<file path="src/rtl/riscv_pkg.sv">
// Shared RISC-V front-end definitions: fetch FSM encodings, NOP and base opcodes.
package riscv_pkg;

    localparam int unsigned XLEN = 32;
    localparam int unsigned OPC_W = 7;

    typedef enum logic [1:0] {
        ST_IDLE = 2'd0,
        ST_REQ  = 2'd1,
        ST_WAIT = 2'd2,
        ST_DONE = 2'd3
    } fetch_state_e;

    // addi x0, x0, 0
    localparam logic [XLEN-1:0] INSTR_NOP = 32'h0000_0013;

    localparam logic [OPC_W-1:0] OPC_LOAD   = 7'h03;
    localparam logic [OPC_W-1:0] OPC_OP_IMM = 7'h13;
    localparam logic [OPC_W-1:0] OPC_AUIPC  = 7'h17;
    localparam logic [OPC_W-1:0] OPC_STORE  = 7'h23;
    localparam logic [OPC_W-1:0] OPC_OP     = 7'h33;
    localparam logic [OPC_W-1:0] OPC_LUI    = 7'h37;
    localparam logic [OPC_W-1:0] OPC_BRANCH = 7'h63;
    localparam logic [OPC_W-1:0] OPC_JALR   = 7'h67;
    localparam logic [OPC_W-1:0] OPC_JAL    = 7'h6F;
    localparam logic [OPC_W-1:0] OPC_SYSTEM = 7'h73;

    function automatic logic is_word_aligned(input logic [XLEN-1:0] addr);
        return addr[1:0] == 2'b00;
    endfunction

endpackage

</file>
<file path="src/rtl/pc_reg.sv">
// Program counter with next-PC select; misaligned targets are rejected and flagged.
module pc_reg
    import riscv_pkg::*;
#(
    parameter logic [31:0] RESET_PC = 32'h0000_0000
) (
    input  logic        clk,
    input  logic        rst_n,
    input  logic        load_en,
    input  logic        sel_target,
    input  logic [31:0] pc_target,
    output logic [31:0] pc,
    output logic [31:0] pc_plus4,
    output logic        misalign_err
);

    logic [31:0] pc_q, pc_d;
    logic        misalign_q, misalign_d;
    logic [31:0] next_pc_c;

    assign pc_plus4     = pc_q + 32'd4;
    assign pc           = pc_q;
    assign misalign_err = misalign_q;

    always_comb begin
        pc_d       = pc_q;
        misalign_d = misalign_q;
        next_pc_c  = sel_target ? pc_target : pc_plus4;
        if (load_en) begin
            if (is_word_aligned(next_pc_c)) begin
                pc_d = next_pc_c;
            end else begin
                misalign_d = 1'b1;
            end
        end
    end

    always_ff @(posedge clk or negedge rst_n) begin
        if (!rst_n) begin
            pc_q       <= RESET_PC;
            misalign_q <= 1'b0;
        end else begin
            pc_q       <= pc_d;
            misalign_q <= misalign_d;
        end
    end

endmodule

</file>
<file path="src/rtl/unidade_busca.sv">
// Instruction fetch unit: one memory read per start_fetch, with timeout fallback to NOP.
module unidade_busca
    import riscv_pkg::*;
#(
    parameter logic [31:0] RESET_PC = 32'h0000_0000,
    parameter int unsigned TIMEOUT  = 15
) (
    input  logic        clk,
    input  logic        rst,
    input  logic        start_fetch,
    input  logic        load_PC,
    input  logic        sel_PC_src,
    input  logic [31:0] pc_target,
    input  logic [31:0] imem_rdata,
    input  logic        imem_ack,
    output logic        imem_req,
    output logic [31:0] imem_addr,
    output logic [31:0] pc,
    output logic [31:0] pc_plus4,
    output logic [31:0] instr,
    output logic [6:0]  opcode,
    output logic        fetch_done,
    output logic        fetch_timeout,
    output logic        misalign_err
);

    localparam int unsigned CNT_W   = (TIMEOUT < 2) ? 1 : $clog2(TIMEOUT);
    localparam int unsigned TO_LAST = (TIMEOUT < 1) ? 0 : TIMEOUT - 1;

    fetch_state_e      state_q, state_d;
    logic [CNT_W-1:0]  cnt_q, cnt_d;
    logic [31:0]       instr_q, instr_d;
    logic              imem_req_q, imem_req_d;
    logic              fetch_done_q, fetch_done_d;
    logic              timeout_q, timeout_d;
    logic              pc_load_en_c;

    // PC may only move while no memory transaction is outstanding
    assign pc_load_en_c = load_PC && ((state_q == ST_IDLE) || (state_q == ST_DONE));

    pc_reg #(
        .RESET_PC (RESET_PC)
    ) u_pc_reg (
        .clk          (clk),
        .rst_n        (rst),
        .load_en      (pc_load_en_c),
        .sel_target   (sel_PC_src),
        .pc_target    (pc_target),
        .pc           (pc),
        .pc_plus4     (pc_plus4),
        .misalign_err (misalign_err)
    );

    always_comb begin
        state_d   = state_q;
        cnt_d     = cnt_q;
        instr_d   = instr_q;
        timeout_d = timeout_q;
        unique case (state_q)
            ST_IDLE: begin
                cnt_d = '0;
                if (start_fetch) begin
                    state_d = ST_REQ;
                end
            end
            ST_REQ: begin
                if (imem_ack) begin
                    instr_d = imem_rdata;
                    state_d = ST_DONE;
                end else begin
                    cnt_d   = '0;
                    state_d = ST_WAIT;
                end
            end
            ST_WAIT: begin
                if (imem_ack) begin
                    instr_d = imem_rdata;
                    state_d = ST_DONE;
                end else if (cnt_q == CNT_W'(TO_LAST)) begin
                    instr_d   = INSTR_NOP;
                    timeout_d = 1'b1;
                    state_d   = ST_DONE;
                end else begin
                    cnt_d = cnt_q + CNT_W'(1);
                end
            end
            ST_DONE: begin
                state_d = ST_IDLE;
            end
            default: begin
                state_d = ST_IDLE;
            end
        endcase
        // Outputs registered from the upcoming state so they align with it
        imem_req_d   = (state_d == ST_REQ) || (state_d == ST_WAIT);
        fetch_done_d = (state_d == ST_DONE);
    end

    always_ff @(posedge clk or negedge rst) begin
        if (!rst) begin
            state_q      <= ST_IDLE;
            cnt_q        <= '0;
            instr_q      <= INSTR_NOP;
            imem_req_q   <= 1'b0;
            fetch_done_q <= 1'b0;
            timeout_q    <= 1'b0;
        end else begin
            state_q      <= state_d;
            cnt_q        <= cnt_d;
            instr_q      <= instr_d;
            imem_req_q   <= imem_req_d;
            fetch_done_q <= fetch_done_d;
            timeout_q    <= timeout_d;
        end
    end

    assign imem_req      = imem_req_q;
    assign fetch_done    = fetch_done_q;
    assign fetch_timeout = timeout_q;
    assign instr         = instr_q;
    assign opcode        = instr_q[6:0];
    assign imem_addr     = pc;

endmodule

</file>
<file path="config.mk">
export PLATFORM = asap7
export DESIGN_NAME = unidade_busca
export DESIGN_NICKNAME = d
export VERILOG_FILES = /design/src/rtl/riscv_pkg.sv /design/src/rtl/pc_reg.sv /design/src/rtl/unidade_busca.sv
export SDC_FILE = /design/constraint.sdc
export NUM_CORES = 1
export LEC_CHECK = 0
export CORE_UTILIZATION = 40
export CORNER = TC
export DETAILED_ROUTE_END_ITERATION = 10
export DONT_BUFFER_PORTS = 1
export SLEW_MARGIN = 40
export SYNTH_ARGS = -nofsm -noshare
export SYNTH_HDL_FRONTEND = slang
export SYNTH_SLANG_ARGS = --single-unit
</file>
<file path="constraint.sdc">
# times in ps, capacitances in fF
create_clock -name clk -period 820 [get_ports clk]
set_input_delay 246 -clock clk [delete_from_list [all_inputs] [get_ports clk]]
set_output_delay 246 -clock clk [all_outputs]
set_load 0.5 [all_outputs]
</file>
# --- Yosys cells after proc, flatten, opt, wreduce, memory -nomap -nowiden ---
# Index checks and enable logic that the tools add are counted.
word_totals:
  inputBits: 70
  output_inout_bits: 139
  regBits: 74
classes:
  bitwise: 2
  n_addsub: 2
  n_reduce_logical: 12
  eq_ne: 12
  n_mux: 14
ops:
  columns: ["op", "n"]
  rows:
  - ["2-to-1 mux 32 bit", 4]
  - ["case mux 32 bit (2 select lines)", 1]
  - ["adder 32 x 3 -> 32 bit (second input constant)", 1]
  - ["2-to-1 mux 4 bit", 3]
  - ["case mux 4 bit (3 select lines)", 1]
  - ["equality test 2 bit (second input constant)", 4]
  - ["!= test 2 bit (second input constant)", 4]
  - ["case mux 2 bit (4 select lines)", 1]
  - ["2-to-1 mux 2 bit", 3]
  - ["AND reduction 3 bit", 2]
  - ["adder 4 x 1 -> 4 bit (second input constant)", 1]
  - ["equality test 2 x 1 -> 1 bit (second input constant)", 2]
  - ["equality test 4 bit (second input constant)", 1]
  - ["logical NOT 2 bit", 2]
  - ["AND reduction 2 bit", 2]
  - ["AND reduction 4 bit", 1]
  - ["!= test 3 bit (second input constant)", 1]
  - ["nonzero test 3 bit", 1]
  - ["logical OR 1 bit", 2]
  - ["inverter 1 bit", 2]
  - ["nonzero test 2 bit", 1]
  - ["logical AND 1 bit", 1]
  - ["2-to-1 mux 1 bit", 1]

# --- Depth between registers and ports, before layout ---
# Gate-level depths: netlist (run 1).
depth:
  depth_word: 6
  depth_mapped: 7

# --- By module ---
# A second synthesis (run 1) with hierarchy kept.
unflattened:
  cells_unflattened: 570
  area_unflattened_um2: 74.868
by_module_without_submodules:
  columns: ["module", "instances", "cells_each", "area_each_um2"]
  rows:
  - ["unidade_busca", 1, 274, 37.441]
  - ["pc_reg", 1, 296, 37.427]

# --- Worst setup path after synthesis (run 1) ---
# OpenSTA, ideal clock, no wires.
synth_path:
  path_type: "register to output"
  from: "register u_pc_reg.pc_q[5] (netlist: u_pc_reg.pc[5])"
  to: "output port pc_plus4[31]"
  arrival_ps: 307.1
  path_stages_with_launch: 7
  setup_slack_ps: 266.9
  required_time_ps: 574.0
  path_cell_list: "DFFASRHQNx1 -> OR5x1 -> OR3x2 -> OR4x1 -> BUFx6f -> NOR2x1 -> XNOR2x2"
synth_between:
  elab_chain_len: 1
synth_lines:
  columns: ["item", "line", "rtl"]
  rows:
  - ["start: declaration", "pc_reg.sv:17", "logic [31:0] pc_q, pc_d;"]
  - ["start signal: assignment", "pc_reg.sv:43", "pc_q <= pc_d;"]
  - ["adder 32 x 3 -> 32 bit", "pc_reg.sv:21", "assign pc_plus4 = pc_q + 32'd4;"]
  - ["end: declaration", "unidade_busca.sv:19", "output logic [31:0] pc_plus4,"]
# No other way between the ends.

# --- Worst setup path after layout (run 1) ---
layout_path:
  from: "register u_pc_reg.pc_q[5] (netlist: u_pc_reg.pc[5])"
  to: "output port pc_plus4[29]"
# Same word-level chain as after synthesis.

==> results of run 1 <==
logic make-up (layout without fill, tap and decap cells):
group / after synthesis / in the layout
adders and majority gates: 1 / 1
xor gates and xnor gates: 21 / 21
DFF: 74 / 74
buffers and inverters: 143 / 99
AOI/OAI and AO/OA: 123 / 123
other: 1 / 74
and+or+nand+nor: 145 / 145
cells in the mapped netlist:
master / number
AOI22x1: 6
OA21x2: 33
TIEHIx1: 1
OR4x1: 12
OAI21x1: 7
OA211x2: 6
NOR2x1: 12
AOI21x1: 9
AO21x1: 51
AO31x2: 1
OR3x1: 25
BUFx6f: 1
OR5x1: 12
OR2x2: 9
INVx1: 77
OAI22x1: 4
OA22x2: 1
NOR3x1: 1
AND3x1: 38
AO22x1: 1
OR3x2: 1
NAND2x1: 16
AO221x1: 3
BUFx2: 65
AND2x2: 17
XOR2x2: 2
MAJx2: 1
XNOR2x2: 19
AOI211x1: 1
DFFASRHQNx1: 74
AND4x1: 2
final cells by class:
cell class	count	area, sq um
Timing Repair Buffer	6	0.583
Sequential cell	74	28.1
Tie cell	74	3.24
Tap cell	94	2.74
Inverter	77	3.38
Multi-Input combinational cell	290	29.8
Clock inverter	4	0.569
Fill cell	860	92.5
Clock buffer	12	1.50
per-layer routing:
layer | up-vias | routed length (um)
M1 | 1636 | -
M2 | 2535 | 583
M3 | 348 | 675
M4 | 165 | 178
M5 | 2 | 117
M6 | 0 | 0
M7 | - | 0
metrics by stage:
step	utilization (%)	instance area (sq um)	instances	total power [mW]
after floorplan	-	69.3	581	0.444
after global placement	41.5	67.5	612	0.447
after detailed placement	41.7	67.8	615	0.452
after CTS	43.0	69.9	631	0.528
after global routing	43.0	69.9	631	0.548
final	43.0	69.9	631	0.525
worst reg2reg max path, stage delays in order, from the launching register on:
cell         delay (ps)
DFFASRHQNx1          84
OR5x1                75
OR3x2                55
OR4x1                73
OR5x1                57
OA211x2              36
worst paths after layout:
check / startpoint / end / slack (ps) / cells past startpoint
min: fetch_timeout / fetch_timeout / 55 / 1
max: u_pc_reg.pc[5] / pc_plus4[29] / 156 / 5
max in group asynchronous: rst / instr[4] / 618 / 0
min reg2reg: fetch_timeout / fetch_timeout / 55 / 1
min in group asynchronous: rst / instr[2] / 154 / 0
max reg2reg: u_pc_reg.pc[5] / u_pc_reg.pc[29] / 435 / 5
power groups by stage:
stage                     Combinational [mW]  Sequential (mW)  Clock [mW]
after floorplan                        0.241            0.203           0
after global placement                 0.236            0.211           0
after detailed placement               0.240            0.212           0
after CTS                              0.241            0.208      0.0786
after global routing                   0.253            0.212      0.0822
final                                  0.239            0.209      0.0772
==> results.toml, run 1 <==
[status]
status = "finished, final reports clean"

[clock_network]
cts_resized = 0
ctsLongestPathBuffers = 2
cts_sinks = 74
cts_tree = "built"
cts_inserted_buffers = 9
cts_root_buf = "BUFx4"
clk_pin_slew_worst_paths_ps = 25
ctsHoldBuffers = 0
insertion_delay_ps = 64
cts_max_level = 3
cts_setup_buffers = 0

[finish]
area_growth_pct = 5.62
layout_common_cells = "INVx1, DFFASRHQNx1, TIEHIx1"
antenna-diode-count = 0
drive_gt1_share_pct = 21.0
nets = 602
layout_commonest_cell = "INVx1"

[setup_path]
start_kind = "flip-flop"
endpoint_kind = "output pin"
slowest_delay_ps = 84
crit_path_top_delay_cell = "DFFASRHQNx1"
crit_required_ps = 574
criticalPathCategory = "reg2out"
cp_cell_sequence = "OR5x1 -> OR3x2 -> OR4x1 -> NOR2x1 -> XNOR2x2"
critPathTopFamily = "simple AND/OR/NAND/NOR gates"
critPathArrivalTime_ps = 418
worstPathBufferInverterCount = 0
worstPathMaxFanout = 10

[logic_synthesis]
yosysWarnings = 1
synth_area_per_cell_sq_um = 0.130
synth_comb_area_leader = "simple AND/OR/NAND/NOR gates"
yosysTopAreaCell = "DFFASRHQNx1"
synthSimpleGateAreaFrac_pct = 20.1
synth_compound_area_share_pct = 19.6
synth_area_leaders = "DFFASRHQNx1, BUFx2, AO21x1, INVx1, OA21x2"
synth_top_area_share_pct = 42.4
synthCells = 508
seq_area_frac_synth_pct = 42.4
ys_ff_latch = 74
synth_cell_types = 31
syn_area_sq_um = 66.1
yosys.area_share.xor_xnor_pct = 5.09
synth_fa_ha_area_share_pct = 0.198

[pwr]
seqPwrFrac_pct = 39.7
sw_frac_of_total_pct = 39.7
leakage_nw = 44.8
p_int_mw = 0.317
switchingPower_mw = 0.208
ir_drop_mv = 1.56
clkPwrFrac_pct = 14.7
powerDensity_mw_per_mm2 = 7510
pwr-share-comb_pct = 45.6

[timing]
fin_crit_sh_pct = 80.9
tightest_slew_ps = 147
fin_worst_skew_ps = 4.44
fmax_mhz = 1510
fin_ws_ps = 156
finalSetupTns_ps = 0
timing.hold.ws_ps = 55.0
hold_viol_final = 0
rsz0062_at_grt = "no"
setup_viol = 0
slew_viol_final = 0
finalCriticalPeriod_ps = 664
max-slew-margin-rel_pct = 53.9

[placed_design]
dp_slack_ps = 229
hpwlAfterDp_um = 1150
port_buffers = 0
place_congestion = 0.557

[flow_run]
cap_viol_max_count = 0

[global_route]
m4_usage_pct = 4.44
grt.total_usage_pct = 8.44
grt_pass1_vias = 4281
grt_max_degree = 75
grt_busiest_layer = "M2"
m2_usage_pct = 18.4
grt.overflow.total = 0
grt_pass1_wl_um = 2360
grt_use_m3_pct = 15.1

[floorplanning]
pin_count = 209
dieArea_sq_um = 221
start_util_pct = 40.7
core_area_sq_um = 162
fp.dieW_um = 14.9
rows = 47
die_h_um = 14.9

[min_path]
hold_path.class = "reg2reg"

[route]
first_pass_iters = 4
postRouteAntennaNets = 0
vias = 4686
drt_iter0_drc = 107
drc_errors = 0
wl_per_cell_um = 2.46
vias_per_cell = 7.43
drt-total-wl_um = 1560
Note: power is estimated with default switching activity, not from simulation.
==> run 2: changes to the inputs <==
==> constraint.sdc (replaced) <==
# times in ps, capacitances in fF
create_clock -name clk -period 695 [get_ports clk]
set_input_delay 208.5 -clock clk [delete_from_list [all_inputs] [get_ports clk]]
set_output_delay 208.5 -clock clk [all_outputs]
set_load 0.5 [all_outputs]
==> results.toml, run 2 (synthesized netlist as in run 1, its figures left out) <==
[route]
first_pass_iters = 4
drt-total-wl_um = 1540
vias = 4623
vias_per_cell = 7.34
wl_per_cell_um = 2.44
postRouteAntennaNets = 0
drc_errors = 0
drt_iter0_drc = 108

[timing]
hold_viol_final = 0
fmax_mhz = 1590
max-slew-margin-rel_pct = 48.6
fin_crit_sh_pct = 90.4
fin_worst_skew_ps = 4.73
finalCriticalPeriod_ps = 628
finalSetupTns_ps = 0
tightest_slew_ps = 164
timing.hold.ws_ps = 55.5
setup_viol = 0
slew_viol_final = 0
rsz0062_at_grt = "no"

[finish]
antenna-diode-count = 0
nets = 601
final_cells = 630
layout_common_cells = "INVx1, DFFASRHQNx1, TIEHIx1"
layout_commonest_cell = "INVx1"
fill_cells = 843
area_growth_pct = 5.22
drive_gt1_share_pct = 20.9
design_area_sq_um = 69.6

[pwr]
p_int_mw = 0.360
clkPwrFrac_pct = 13.7
seqPwrFrac_pct = 40.3
pwr-share-comb_pct = 45.9
switchingPower_mw = 0.250
sw_frac_of_total_pct = 41.0
leakage_nw = 44.4
report.power.total_mw = 0.610
powerDensity_mw_per_mm2 = 8760
ir_drop_mv = 1.54

[floorplanning]
pin_count = 209
rows = 47
core_area_sq_um = 162
fp.dieW_um = 14.9
die_h_um = 14.9
dieArea_sq_um = 221
start_util_pct = 40.7

[setup_path]
worstPathMaxFanout = 10
endpoint_kind = "output pin"
criticalPathCategory = "reg2out"
worstReg2RegStart = "u_pc_reg.pc[5]"
critPathArrivalTime_ps = 420
cp-startpoint = "u_pc_reg.pc[5]"
start_kind = "flip-flop"
crit_required_ps = 487

[global_route]
m4_usage_pct = 4.42
grt_max_degree = 75
grt_pass1_vias = 4249
grt_busiest_layer = "M2"
grt.overflow.total = 0
grt.total_usage_pct = 8.40
grt_use_m3_pct = 14.7
m2_usage_pct = 18.4
grt_pass1_wl_um = 2350

[clock_network]
cts_setup_buffers = 0
insertion_delay_ps = 66
ctsHoldBuffers = 0
cts_max_level = 3
cts_resized = 0
ctsLongestPathBuffers = 2
cts_tree = "built"
clk_pin_slew_worst_paths_ps = 27
cts_inserted_buffers = 9
cts_sinks = 74
cts_root_buf = "BUFx4"

[flow_run]
cap_viol_max_count = 0

[min_path]
hold_path.class = "reg2reg"
hold_start = "u_pc_reg.misalign_err"

[placed_design]
hpwlAfterDp_um = 1140
placed_cells = 614
place_area_sq_um = 67.7
port_buffers = 0
place_congestion = 0.561

[status]
status = "finished, final reports clean"
-- run 2: path summary, 6_finish.rpt --
| kind | endpoint | slack, ps | cells past startpoint |
|---|---|---|---|
| min | u_pc_reg.misalign_err | 55 | 1 |
| max | pc_plus4[29] | 67 | 5 |
| min in group asynchronous | instr[2] | 111 | 0 |
| min reg2reg | u_pc_reg.misalign_err | 55 | 1 |
| max reg2reg | u_pc_reg.pc[31] | 310 | 5 |
| max in group asynchronous | instr[1] | 533 | 0 |
-- run 2: power groups by stage --
stage          registers, mW  clock network (mW)  logic (mW)
6_report               0.246              0.0837       0.280
5_1_grt                0.250              0.0895       0.298
4_1_cts                0.246              0.0854       0.283
3_5_place_dp           0.250                   0       0.282
3_3_place_gp           0.248                   0       0.279
2_1_floorplan          0.240                   0       0.284
-- run 2: layout make-up --
type | instances | area [sq um] | area share (%)
multi-input cells | 290 | 29.8 | 42.8
clock inverters | 7 | 0.948 | 1.36
tie cells | 74 | 3.24 | 4.65
clock buffers | 9 | 0.919 | 1.32
repair buffers | 5 | 0.525 | 0.754
flip-flops and latches | 74 | 28.1 | 40.3
well taps | 94 | 2.74 | 3.94
inverters | 77 | 3.38 | 4.86
-- run 2: per-stage QoR --
| stage | setup WS (ps) | util [%] |
|---|---|---|
| 6_report | 66.6 | 42.9 |
| 5_1_grt | 51.1 | 42.9 |
| 4_1_cts | 65.2 | 42.9 |
| 3_5_place_dp | 143 | 41.7 |
| 3_3_place_gp | 149 | 41.5 |
| 2_1_floorplan | 179 | - |
-- run 2: critical path, cell delays in order, from the launching register on --
cell and delay, ps:
DFFASRHQNx1 85, OR5x1 73, OR3x2 54, OR4x1 72, NOR2x1 27, XNOR2x2 39
-- run 2: routing by layer --
layer	share of wire, %	wire [um]
M3	42	650
M4	13	201
M2	36	561
M5	8.1	124
M7	0	0
M6	0	0
